## src/rtl/ahb_bus_arbiter.sv

```systemverilog
// AHB master-port arbiter for the MMU walker and the I/D cache bus units.
// One registered owner at a time, an idle handover cycle, and a hung-transfer watchdog.
module ahb_bus_arbiter #(
    parameter int NUM_REQ   = 3,
    parameter int BUS_WIDTH = 8,
    parameter int BUS_ADDR  = 24,
    parameter int RR_EN     = 1,
    parameter int TIMEOUT   = 255
) (
    input  logic                          clk,
    input  logic                          rst,
    input  logic [NUM_REQ-1:0]            bus_req,
    output logic [NUM_REQ-1:0]            bus_ack,
    input  logic [NUM_REQ*BUS_ADDR-1:0]   m_haddr,
    input  logic [NUM_REQ-1:0]            m_hwrite,
    input  logic [NUM_REQ*3-1:0]          m_hburst,
    input  logic [NUM_REQ*2-1:0]          m_htrans,
    input  logic [NUM_REQ*BUS_WIDTH-1:0]  m_hwdata,
    output logic [NUM_REQ-1:0]            m_hready,
    output logic [NUM_REQ-1:0]            m_hresp,
    output logic [BUS_WIDTH-1:0]          m_hrdata,
    output logic [BUS_ADDR-1:0]           haddr,
    output logic                          hwrite,
    output logic [2:0]                    hburst,
    output logic [1:0]                    htrans,
    output logic [BUS_WIDTH-1:0]          hwdata,
    input  logic                          hready,
    input  logic                          hresp,
    input  logic [BUS_WIDTH-1:0]          hrdata,
    output logic                          bus_timeout
);

    localparam int IW = (NUM_REQ > 1) ? $clog2(NUM_REQ) : 1;
    localparam int CW = $clog2(TIMEOUT + 1);

    typedef enum logic [1:0] {
        ARB = 2'd0,
        OWN = 2'd1,
        REL = 2'd2
    } state_t;

    state_t               r_state;
    state_t               w_state_nxt;
    logic [NUM_REQ-1:0]   r_ack;
    logic [NUM_REQ-1:0]   w_ack_nxt;
    logic [IW-1:0]        r_owner;
    logic [IW-1:0]        w_owner_nxt;
    logic [IW-1:0]        r_last;
    logic [IW-1:0]        w_last_nxt;
    logic [NUM_REQ-1:0]   r_mask;
    logic [NUM_REQ-1:0]   w_mask_set;
    logic                 r_timeout;
    logic                 w_timeout_nxt;
    logic [IW-1:0]        r_downer;
    logic                 r_dvalid;
    logic [CW-1:0]        r_wdog;
    logic                 w_fire;
    logic [NUM_REQ-1:0]   w_elig;
    logic                 w_found;
    logic [IW-1:0]        w_win;
    int                   w_idx;
    logic [NUM_REQ-1:0]   w_route;

    assign w_elig      = bus_req & ~r_mask;
    assign w_fire      = (r_state == OWN) && !hready && (r_wdog == CW'(TIMEOUT));
    assign bus_ack     = r_ack;
    assign bus_timeout = r_timeout;
    assign m_hrdata    = hrdata;

    // Round-robin starts one past the last winner; fixed priority starts at 0.
    always_comb begin
        w_found = 1'b0;
        w_win   = '0;
        w_idx   = 0;
        for (int k = 1; k <= NUM_REQ; k++) begin
            if (RR_EN != 0) begin
                w_idx = (int'(r_last) + k) % NUM_REQ;
            end else begin
                w_idx = k - 1;
            end
            if (!w_found && w_elig[w_idx]) begin
                w_found = 1'b1;
                w_win   = IW'(w_idx);
            end
        end
    end

    always_comb begin
        w_state_nxt   = r_state;
        w_ack_nxt     = r_ack;
        w_owner_nxt   = r_owner;
        w_last_nxt    = r_last;
        w_mask_set    = '0;
        w_timeout_nxt = 1'b0;
        case (r_state)
            ARB: begin
                if (w_found) begin
                    w_ack_nxt        = '0;
                    w_ack_nxt[w_win] = 1'b1;
                    w_owner_nxt      = w_win;
                    w_last_nxt       = w_win;
                    w_state_nxt      = OWN;
                end
            end
            OWN: begin
                if (w_fire) begin
                    w_ack_nxt           = '0;
                    w_mask_set[r_owner] = 1'b1;
                    w_timeout_nxt       = 1'b1;
                    w_state_nxt         = REL;
                end else if (!bus_req[r_owner]) begin
                    w_ack_nxt   = '0;
                    w_state_nxt = REL;
                end
            end
            REL: begin
                w_ack_nxt   = '0;
                w_state_nxt = ARB;
            end
            default: begin
                w_ack_nxt   = '0;
                w_state_nxt = ARB;
            end
        endcase
    end

    always_ff @(posedge clk or posedge rst) begin
        if (rst) begin
            r_state   <= ARB;
            r_ack     <= '0;
            r_owner   <= '0;
            r_last    <= IW'(NUM_REQ - 1);
            r_mask    <= '0;
            r_timeout <= 1'b0;
            r_downer  <= '0;
            r_dvalid  <= 1'b0;
            r_wdog    <= '0;
        end else begin
            r_state   <= w_state_nxt;
            r_ack     <= w_ack_nxt;
            r_owner   <= w_owner_nxt;
            r_last    <= w_last_nxt;
            r_timeout <= w_timeout_nxt;
            r_mask    <= (r_mask | w_mask_set) & bus_req;
            if (hready) begin
                r_downer <= r_owner;
                r_dvalid <= (r_state == OWN);
            end
            if ((r_state == OWN) && !hready && !w_fire) begin
                r_wdog <= r_wdog + CW'(1);
            end else begin
                r_wdog <= '0;
            end
        end
    end

    // Address phase follows the owner; data phase follows whoever owned the last accepted address.
    always_comb begin
        haddr  = '0;
        hwrite = 1'b0;
        hburst = 3'b000;
        htrans = 2'b00;
        hwdata = '0;
        if (r_state == OWN) begin
            haddr  = m_haddr[int'(r_owner)*BUS_ADDR +: BUS_ADDR];
            hwrite = m_hwrite[r_owner];
            hburst = m_hburst[int'(r_owner)*3 +: 3];
            htrans = m_htrans[int'(r_owner)*2 +: 2];
        end
        if (r_dvalid) begin
            hwdata = m_hwdata[int'(r_downer)*BUS_WIDTH +: BUS_WIDTH];
        end
    end

    always_comb begin
        w_route  = '0;
        m_hready = '0;
        m_hresp  = '0;
        for (int i = 0; i < NUM_REQ; i++) begin
            w_route[i]  = ((r_state == OWN) && (int'(r_owner) == i)) ||
                          (r_dvalid && (int'(r_downer) == i));
            m_hready[i] = hready & w_route[i];
            m_hresp[i]  = hresp & w_route[i];
        end
    end

endmodule

```

## config.mk

```make
export PLATFORM = ihp-sg13g2
export DESIGN_NAME = ahb_bus_arbiter
export DESIGN_NICKNAME = d
export VERILOG_FILES = /design/src/rtl/ahb_bus_arbiter.sv
export SDC_FILE = /design/constraint.sdc
export NUM_CORES = 1
export LEC_CHECK = 0
export BUFFER_PORTS_ARGS = -buffer_cell sg13g2_buf_2
export CAP_MARGIN = 20
export CORE_MARGIN = 18
export CORE_UTILIZATION = 46
export CTS_CLUSTER_SIZE = 4
export DETAILED_ROUTE_END_ITERATION = 10
export PLACE_DENSITY = 0.95
export SYNTH_ARGS = -nofsm -noshare
export SYNTH_HDL_FRONTEND = slang
export SYNTH_SLANG_ARGS = --single-unit
```

## constraint.sdc

```tcl
create_clock -name clk -period 2.2 [get_ports clk]
set_input_delay 0.44 -clock clk [delete_from_list [all_inputs] [get_ports clk]]
set_output_delay 0.44 -clock clk [all_outputs]
set_load 0.01 [all_outputs]
```

-- Word-level counts from Yosys, hierarchy flattened
Cells that the tools add are included.
Widths: inputs -> output; s select.
- add/sub/neg operators: 4
- reductions and logical operators: 25
- divide/modulo/power cells: 3
- magnitude comparators: 7
- $mul: 2
- bitwise logic cells: 10
- eq/ne operators: 8
- shift-type cells: 4
- mux-type cells: 41
- operator list (cell ; number):
    $lt 32x4->1 const B ; 3
    $mod 32x3->32 const B ; 3
    $shiftx 72x8->24 ; 1
    $mux 24 ; 1
    $shiftx 24x6->8 ; 1
    $mux 3 ; 6
    $mux 1 ; 16
    $mux 8 ; 2
    $mux 2 ; 7
    $logic_and 1x1->1 ; 13
    $bmux 1 s2 ; 5
    $shiftx 9x5->3 ; 1
    $add 8x1->8 const B ; 1
    $eq 2x2->1 const B ; 4
    $eq 8x8->1 const B ; 1
    $mul 2x2->4 const B ; 2
    $add 2x2->3 const B ; 2
    $and 1x1->1 ; 6
    $and 3x3->3 ; 2
    $logic_not 2->1 ; 3
    $lt 2x3->1 const B ; 2
    $pmux 3 s2 ; 1
    $shiftx 6x4->2 ; 1
    $demux 1 s2 ; 2
    11 further kinds ; 18
- input port bits: 129
- flip-flop bits (word level): 24
- logic and storage cells: 113
- output and inout bits: 56

-- Depth between registers and ports, before layout
Gate-level depths: netlist of run 1.
- depth in word-level cells: 18
- depth in mapped cells: 6

-- Worst setup path before layout of run 1
No wires, ideal clock.
- path type: flip-flop to output port
- start point: register r_owner[0]
- end point: output port haddr[16]
- required time: 1.760 ns
- path buffers: 3
- arrival time: 0.797 ns
- stages on the path, launching flop included: 7
- path slack: 0.963 ns
- cell sequence: dfrbpq_1 buf_2 buf_4 buf_2 mux2_1 a22oi_1 nor2_1
- longest elaborated chain between the ends: 3
- RTL lines (what ; RTL line ; source):
    from (decl) ; 46 ; logic [IW-1:0] r_owner;
    from (signal assigned) ; 141 ; r_owner <= w_owner_nxt;
    $mul 2x2->4 ; 165 ; haddr = m_haddr[int'(r_owner)*BUS_ADDR +: BUS_ADDR];
    $shiftx 72x8->24 ; 165 ;
    $mux 24 ; 164 ; if (r_state == OWN) begin
    to (decl) ; 22 ; output logic [BUS_ADDR-1:0] haddr,
No other way between the ends.

-- Worst setup path after layout of run 1
- start point: register r_owner[0]
- end point: output port haddr[17]
The elaborated chain is that of the path after synthesis.

==> flow_summary.toml, run 1 <==
[yosys]
synth.area.top_cells = "dfrbpq_1 31%, mux2_1 20%, a22oi_1 12%"
syn_inst = 261
ys_seq_area_share_pct = 30.5
syn_area_per_cell_um2 = 14.1
yosysWarnings = 1
ys_top_cells_by_count = "41 x a22oi_1, 40 x mux2_1, 40 x nor2_1, 23 x dfrbpq_1, 23 x nor2b_1"
ys_types = 26
syn_area_um2 = 3690
ys.flop_type = "dfrbpq_1"
yosysTopAreaCell = "dfrbpq_1"
syn_nets = 390
yosysMostFrequentCell = "a22oi_1"
ys_ff_latch = 23
synth_top_area_share_pct = 30.5

[clock_tree]
cts_buffers = 5
clock-sinks = 23
cts-root-buf = "buf_4"
cts_setup_buffers = 0
hold_buffers = 0
clk_latency_ns = 0.19
clk_transition_reported_paths_ns = 0.04
cts_buffer_depth = 2
cts_tree = "done"
cts_resized = 0
htreeDepth = 2

[final_layout]
seq_area_um2 = 1130
fill_cells = 385
area_growth_pct = 42.8
multi_input_area_um2 = 2320
nNetsFinal = 564
antenna_cells = 0
drive_above_1_share_pct = 40.6

[worst_setup_path]
path_depth = 6
endpoint = "haddr[17]"
worstPathMaxFanout = 8
worstSetupEndpointType = "output pin"
critical_path.max_stage_delay_ns = 0.29
timing.rr.start = "r_state[1]"
path_buf_inv = 3
reg2regPathDepth = 5
critPathRequiredTime_ns = 1.76
startpoint = "r_owner[0]"
ff2ff_setup_slack_ns = 0.98
criticalPathCategory = "flop to output pin"
path_cells = "buf_1 > buf_1 > mux2_1 > a22oi_1 > nor2_1 > buf_2"
cp_top_family = "buffers and inverters"
critPathArrivalTime_ns = 1.35
reg2reg_to = "r_state[1]"
start_kind = "flop"
cp_common_cell = "buf_1"
slowest_stage = "dfrbpq_1"

[global_route]
grt_overflow = 0
grt_usage_pct = 10.0
antenna_found_initial = 0
grt_start_max_net_pins = 9
grt_first_pass_wirelength_mm = 17.6
grt_pass1_vias = 2491

[detailed_routing]
ant_nets = 0
wl_per_cell_um = 27.6
drtIter0Drc = 156
highest_layer = "Metal4"
vias_per_cell = 5.90
dr_total_vias = 2559
routed_wl_mm = 12.0
dr_wl_metal4_um = 413
wl_metal3_mm = 4.73
metal2Wirelength_mm = 6.84
drc_errors = 0
first_pass_iters = 4

[floorplan]
ioPinCount = 185
dieWidth_um = 126
n_tap_cell = 0
fp-row-count = 23
die_y_um = 126
die_area_um2 = 15800
fp.coreArea_um2 = 7760
start_util_pct = 47.5

[placed_design]
hpwl_mm = 10.4
pre_cts_ws_ns = 0.622
port_buffers = 168
routabilityCongestion = 0.550

[sta]
worst_pin_slew_ns = 0.320
relSlewSlack_pct = 87.2
finalCritPeriodShare_pct = 81.6
rsz0062_at_grt = "false"
fmax_ghz = 0.557
whs_ns = 0.292
drv_slew = 0
finalHoldViolCount = 0
drv_fanout = 0
fin_setup_tns_ns = 0
worst_slack_ns = 0.405
finalSetupViolCount = 0
layout_min_cycle_time_ns = 1.79
clock_skew_ns = 0.00347

[outcome]
status = "completed"

[power_and_ir_drop]
power_frac_clock_pct = 7.5
switching_power_uw = 845
pwr-share-seq_pct = 33.2
max-vdd-ir-drop_mv = 3.15
fin_total_pwr_uw = 2270
p_sw_share_pct = 37.2
p_leak_uw = 0.196
p_comb_share_pct = 59.2
internal_power_uw = 1430
powerDensity_nw_per_um2 = 431

[flow_run]
maxCapViolations = 0

[min_path]
hp-class = "flop to flop"
worst reg2reg max path: cells and delay by family (launching register included):
family	cells	stage delay, ns
buf+inv	1	0.23
flops	1	0.19
simple gates	3	0.47
compound gates	1	0.22
through the flow:
step,cell area (µm²),util (%),cells
5_1_grt,5270,67.9,434
3_5_place_dp,5190,66.9,428
4_1_cts,5270,67.9,434
3_3_place_gp,5190,66.9,428
6_report,5270,67.9,434
2_1_floorplan,3690,-,261
final cells by class:
type	instances	area share, %
Inverter	5	0.517
Timing Repair Buffer	194	32.5
Multi-Input combinational cell	206	44.1
Sequential cell	23	21.4
Clock inverter	1	0.103
Clock buffer	5	1.38
power by group through the flow:
stage / Clock, µW / Combinational (µW) / Sequential, µW
3_5_place_dp: 0 / 1330 / 764
5_1_grt: 190 / 1460 / 766
6_report: 171 / 1340 / 754
4_1_cts: 177 / 1340 / 756
3_3_place_gp: 0 / 1290 / 757
2_1_floorplan: 0 / 874 / 738
metal layers:
layer	GRT usage, %	vias up
Metal5	0	-
Metal4	0	0
Metal3	13.3	87
Metal2	28.9	1177
Metal1	-	1295
flip-flops by register name, indices dropped and copies added (netlist names):
| name | flops |
|---|---|
| r_downer | 2 |
| r_last | 1 |
| r_wdog | 8 |
| r_mask | 3 |
| r_dvalid | 1 |
| r_owner | 2 |
| bus_timeout | 1 |
| r_state | 2 |
| bus_ack | 3 |
worst min-delay path by stage:
stage | start | endpoint | slack, ns | depth (start not counted)
CTS | r_mask[0] | r_mask[0] | 0.29 | 2
floorplan | r_mask[0] | r_mask[0] | 0.26 | 2
global placement | r_mask[0] | r_mask[0] | 0.27 | 2
global route | r_mask[1] | r_mask[1] | 0.31 | 2
finish | r_mask[0] | r_mask[0] | 0.29 | 2
detailed placement | r_mask[0] | r_mask[0] | 0.28 | 2
kinds of logic (layout without fill, tap and decap cells):
logic type                after synthesis  count (layout)  share of synthesized area, %
and+or+nand+nor                       104             104                          24.6
AOI/OAI and AO/OA                      55              55                          15.9
muxes                                  40              40                          19.7
buffers and inverters                  32             205                          6.49
DFF                                    23              23                          30.5
xor gates and xnor gates                7               7                          2.75
cells in the final DEF, fill, tap and decap left out:
| master | instances |
|---|---|
| nor4_2 | 1 |
| and2_1 | 7 |
| a21o_1 | 3 |
| o21ai_1 | 4 |
| and4_1 | 2 |
| xnor2_1 | 5 |
| nand3_1 | 9 |
| a21oi_1 | 6 |
| nor2_1 | 40 |
| xor2_1 | 2 |
| a22oi_1 | 41 |
| inv_1 | 6 |
| nand2_1 | 7 |
| buf_4 | 5 |
| nand3b_1 | 2 |
| buf_1 | 26 |
| nand4_1 | 6 |
| dfrbpq_1 | 23 |
| mux2_1 | 40 |
| or3_2 | 1 |
| nor3_1 | 1 |
| nor2b_1 | 23 |
| nor2_2 | 1 |
| buf_2 | 168 |
| nand2b_1 | 4 |
| a221oi_1 | 1 |
Power figures use the tool's default switching activity.
==> run 2: changes to the inputs <==
Settings changed: CORE_UTILIZATION 46 to 38, PLACE_DENSITY 0.95 to 0.9.
Clock period 2.2 ns to 1.61 ns, I/O delays scaled along.
==> run 2 against run 1 <==
Net effect:
- register-to-register slack worse by 0.51 ns
- worst setup slack worse by 0.28 ns
- sequential cell count unchanged
- sequential power up 37%
- critical path depth unchanged
- worst hold slack better by 0.0011 ns
- die area up 15%
- critical path type unchanged
- critical endpoint is now haddr[0]
- largest power group unchanged
==> flow_summary.toml, run 2 (synthesis results as in run 1) <==
[outcome]
status = "completed"

[final_layout]
area_growth_pct = 44.0
layout_common_cells = "171 x buf_2, 41 x a22oi_1, 40 x nor2_1, 40 x mux2_1, 28 x buf_1"
drive_above_1_share_pct = 41.2
largest_reg_flops = 8
antenna_cells = 0
fill_cells = 534
nNetsFinal = 569
regMostFlops = "r_wdog"
layout_commonest_cell = "buf_2"

[placed_design]
routabilityCongestion = 0.533
port_buffers = 168
hpwl_mm = 10.6
pre_cts_ws_ns = 0.240

[global_route]
grt_pass1_vias = 2462
grt_usage_pct = 8.79
grt_start_max_net_pins = 9
antenna_found_initial = 0
grt_first_pass_wirelength_mm = 17.8
grt_overflow = 0

[floorplan]
ioPinCount = 185
fp.coreArea_um2 = 9250
fp-row-count = 25
dieWidth_um = 135
start_util_pct = 39.9
die_area_um2 = 18100
n_tap_cell = 0
die_y_um = 135

[worst_setup_path]
worstSetupEndpointType = "output pin"
critPathArrivalTime_ns = 1.17
critPathRequiredTime_ns = 1.29
critical_path.max_stage_delay_ns = 0.25
cp_common_cell = "buf_2"
slowest_stage = "dfrbpq_1"
cp_top_family = "buffers and inverters"
start_kind = "flop"
worstPathMaxFanout = 6
criticalPathCategory = "flop to output pin"
path_cells = "buf_1 > buf_2 > mux2_1 > a22oi_1 > nor2_1 > buf_2"
path_buf_inv = 3

[detailed_routing]
dr_total_vias = 2555
routed_wl_mm = 12.2
vias_per_cell = 5.82
ant_nets = 0
drtIter0Drc = 160
drc_errors = 0
first_pass_iters = 4
wl_per_cell_um = 27.8

[clock_tree]
cts_buffers = 5
clk_transition_reported_paths_ns = 0.05
htreeDepth = 2
cts-root-buf = "buf_4"
clk_latency_ns = 0.19
cts_buffer_depth = 2
clock-sinks = 23
cts_tree = "done"
hold_buffers = 0

[power_and_ir_drop]
pwr-share-seq_pct = 32.9
p_leak_uw = 0.280
switching_power_uw = 1160
p_comb_share_pct = 59.6
max-vdd-ir-drop_mv = 9.04
power_frac_clock_pct = 7.5
p_sw_share_pct = 37.0
internal_power_uw = 1970
powerDensity_nw_per_um2 = 588

[flow_run]
maxCapViolations = 0

[sta]
worst_slack_ns = 0.123
clock_skew_ns = 0.00637
relSlewSlack_pct = 86.9
drv_slew = 0
finalSetupViolCount = 0
fin_setup_tns_ns = 0
rsz0062_at_grt = "false"
finalHoldViolCount = 0
drv_fanout = 0
worst_pin_slew_ns = 0.328
whs_ns = 0.294
finalCritPeriodShare_pct = 92.4
fmax_ghz = 0.672
layout_min_cycle_time_ns = 1.49

[min_path]
hp-class = "flop to flop"
## run 2: cell types whose count changed in the layout (fill, tap and decap cells not counted)
cell      delta
dfrbpq_2     +1
inv_1        -1
buf_1        +2
buf_2        +3
inv_2        +1
dfrbpq_1     -1
## run 2: area by class of cell
| class | count | area, µm² | share of cell area (%) |
|---|---|---|---|
| multi-input cells | 206 | 2320 | 43.7 |
| repair buffers | 199 | 1750 | 33.0 |
| flip-flops and latches | 23 | 1130 | 21.2 |
| clock buffers | 5 | 72.6 | 1.37 |
| inverters | 5 | 29.0 | 0.546 |
| clock inverters | 1 | 5.44 | 0.102 |
## run 2: path summary, 6_finish.rpt
path / startpoint / cells past startpoint / to / slack [ns]
max reg2reg: r_owner[0] / 6 / r_state[1] / 0.47
min: r_mask[0] / 2 / r_mask[0] / 0.29
min reg2reg: r_mask[0] / 2 / r_mask[0] / 0.29
min in group asynchronous: rst / 2 / bus_ack[0] / 0.48
max in group asynchronous: rst / 3 / r_downer[1] / 0.83
max: r_owner[0] / 6 / haddr[0] / 0.12
## run 2: what timing repair did
item | in CTS | in global routing
setup endpoints to repair | 0 | 18
setup buffers | 0 | 3
hold endpoints to repair | 0 | 0
resized for setup | 0 | 2
## run 2: metrics by stage
| step | util (%) | std cells | area, µm² | power (µW) |
|---|---|---|---|---|
| 4_1_cts | 57.2 | 436 | 5290 | 3110 |
| 3_3_place_gp | 56.3 | 430 | 5210 | 2810 |
| 5_1_grt | 57.4 | 439 | 5310 | 3330 |
| 6_report | 57.4 | 439 | 5310 | 3130 |
| 3_5_place_dp | 56.3 | 430 | 5210 | 2870 |
| 2_1_floorplan | - | 261 | 3690 | 2200 |
## run 2: tightest hold or removal path, stage by stage (launching register included)
cell and delay [ns]:
dfrbpq_1 0.19, a21oi_1 0.05, nor2b_1 0.03
## run 2: layer usage
metal | share of wire (%) | wire length (µm) | track usage (%)
Metal2 | 57 | 6910 | 24.7
Metal3 | 39 | 4800 | 11.8
Metal4 | 4.0 | 492 | 0.288
Metal5 | 0 | 0 | 0
## run 2: power by group through the flow
stage | registers (µW) | logic, µW | clock network (µW)
after global routing | 1040 | 2030 | 261
after floorplan | 1010 | 1190 | 0
after detailed placement | 1040 | 1840 | 0
after global placement | 1030 | 1790 | 0
after CTS | 1030 | 1850 | 239
final | 1030 | 1860 | 235
==> run 3: changes to the inputs <==
Settings changed: PLACE_DENSITY 0.9 to 0.78.
==> run 3 against run 2 <==
Net effect:
- routed wire length is 1.8% lower
- utilization hardly changed
- sequential cell count stayed put
- worst hold slack better by 0.0041 ns
- design area hardly changed
- cell count is 0.46% lower
- worst setup slack better by 0.016 ns
- clock-buffer cell count stayed put
- die area stayed put
- clock power hardly changed
- critical path depth stayed put
- sequential power hardly changed
- largest cell class unchanged
==> flow_summary.toml, run 3 (synthesis results as in run 1) <==
[outcome]
status = "completed"

[detailed_routing]
drc_errors = 0
wl_per_cell_um = 27.4
ant_nets = 0
drtIter0Drc = 171
vias_per_cell = 5.76
routed_wl_mm = 12.0
first_pass_iters = 4
dr_total_vias = 2516

[worst_setup_path]
path_cells = "buf_2 > buf_2 > mux2_1 > a22oi_1 > nor2_1 > buf_2"
reg2regPathDepth = 5
path_buf_inv = 3
criticalPathCategory = "flop to output pin"
critPathRequiredTime_ns = 1.29
ff2ff_setup_slack_ns = 0.45
cp_common_cell = "buf_2"
slowest_stage = "dfrbpq_1"
startpoint = "r_owner[0]"
timing.rr.start = "r_state[1]"
critical_path.max_stage_delay_ns = 0.20
worstPathMaxFanout = 8
critPathArrivalTime_ns = 1.15
start_kind = "flop"
cp_top_family = "buffers and inverters"
reg2reg_to = "r_mask[1]"
worstSetupEndpointType = "output pin"

[power_and_ir_drop]
p_comb_share_pct = 59.8
p_leak_uw = 0.275
fin_total_pwr_uw = 3120
max-vdd-ir-drop_mv = 7.66
switching_power_uw = 1140
powerDensity_nw_per_um2 = 587
p_sw_share_pct = 36.6
pwr-share-seq_pct = 32.7
internal_power_uw = 1980
power_frac_clock_pct = 7.5

[final_layout]
fill_cells = 552
fin_area_um2 = 5310
layout_commonest_cell = "buf_2"
regMostFlops = "r_wdog"
instances_no_fill = 437
layout_common_cells = "173 x buf_2, 41 x a22oi_1, 40 x nor2_1, 40 x mux2_1"
drive_above_1_share_pct = 42.1
largest_reg_flops = 8
antenna_cells = 0
nNetsFinal = 567
area_growth_pct = 43.9

[sta]
worst_slack_ns = 0.139
drv_slew = 0
rsz0062_at_grt = "false"
layout_min_cycle_time_ns = 1.47
finalSetupViolCount = 0
clock_skew_ns = 0.00520
finalCritPeriodShare_pct = 91.4
worst_pin_slew_ns = 0.308
relSlewSlack_pct = 87.7
fmax_ghz = 0.680
fin_setup_tns_ns = 0
drv_fanout = 0
finalHoldViolCount = 0

[min_path]
min_from = "bus_req[2]"
whs_path_depth = 2
hp-class = "primary input to flop"
min_to = "r_mask[2]"

[floorplan]
ioPinCount = 185
n_tap_cell = 0
dieWidth_um = 135
fp-row-count = 25
die_y_um = 135
fp.coreArea_um2 = 9250
start_util_pct = 39.9
die_area_um2 = 18100

[clock_tree]
clk_latency_ns = 0.19
cts_buffer_depth = 2
htreeDepth = 2
cts_buffers = 5
hold_buffers = 0
cts_tree = "done"
clk_transition_reported_paths_ns = 0.05
cts-root-buf = "buf_4"
clock-sinks = 23

[global_route]
grt_pass1_vias = 2467
metal4_usage_pct = 0.235
grt_start_max_net_pins = 9
grt_util_metal2_pct = 23.5
grt_usage_pct = 8.65
metal3_usage_pct = 12.3
antenna_found_initial = 0
grt_first_pass_wirelength_mm = 17.2
grt_overflow = 0
top_usage_layer = "Metal2"

[placed_design]
placed_cells = 430
routabilityCongestion = 0.534
port_buffers = 168
hpwl_mm = 10.4
placed_cell_area_um2 = 5210
pre_cts_ws_ns = 0.232

[flow_run]
maxCapViolations = 0
[run 3: changes by cell type in the layout (fill, tap and decap cells not counted)]
cell	change
buf_1	-5
buf_2	+2
buf_4	+1
[run 3: final cells by class]
class,instances,area (µm²),area share [%]
sequential,23,1130,21.3
clock buffer,5,72.6,1.37
timing repair buffer,197,1750,33.0
multi-input combinational,206,2320,43.8
inverter,5,29.0,0.547
clock inverter,1,5.44,0.102
[run 3: power by group through the flow]
stage,combinational (µW),sequential [µW],clock (µW)
floorplan,1190,1010,0
global placement,1820,1020,0
detailed placement,1850,1030,0
CTS,1850,1010,244
global route,2040,1030,261
finish,1860,1020,234
[run 3: metal layers]
layer	wire (µm)	vias up	part of all wire [%]
Metal3	4990	79	42
Metal2	6530	1137	54
Metal4	459	0	3.8
Metal5	0	-	0
Metal1	-	1300	-
[run 3: repair_timing]
item	in CTS	in global routing
gates resized for setup	0	4
setup endpoints to repair	0	23
setup buffers	0	1
[run 3: how the worst max path moves through the flow]
stage,end,slack [ns],cells after the start
after floorplan,haddr[16],0.49,6
after global placement,haddr[22],0.29,6
after detailed placement,haddr[21],0.23,7
after CTS,haddr[21],0.01,7
after global routing,haddr[22],0.03,6
final,hwrite,0.14,6
[run 3: per-stage QoR]
| stage | utilization (%) | hold WS, ns |
|---|---|---|
| floorplan | - | 0.262 |
| global placement | 56.4 | 0.281 |
| detailed placement | 56.4 | 0.291 |
| CTS | 57.2 | 0.287 |
| global route | 57.4 | 0.292 |
| finish | 57.4 | 0.298 |
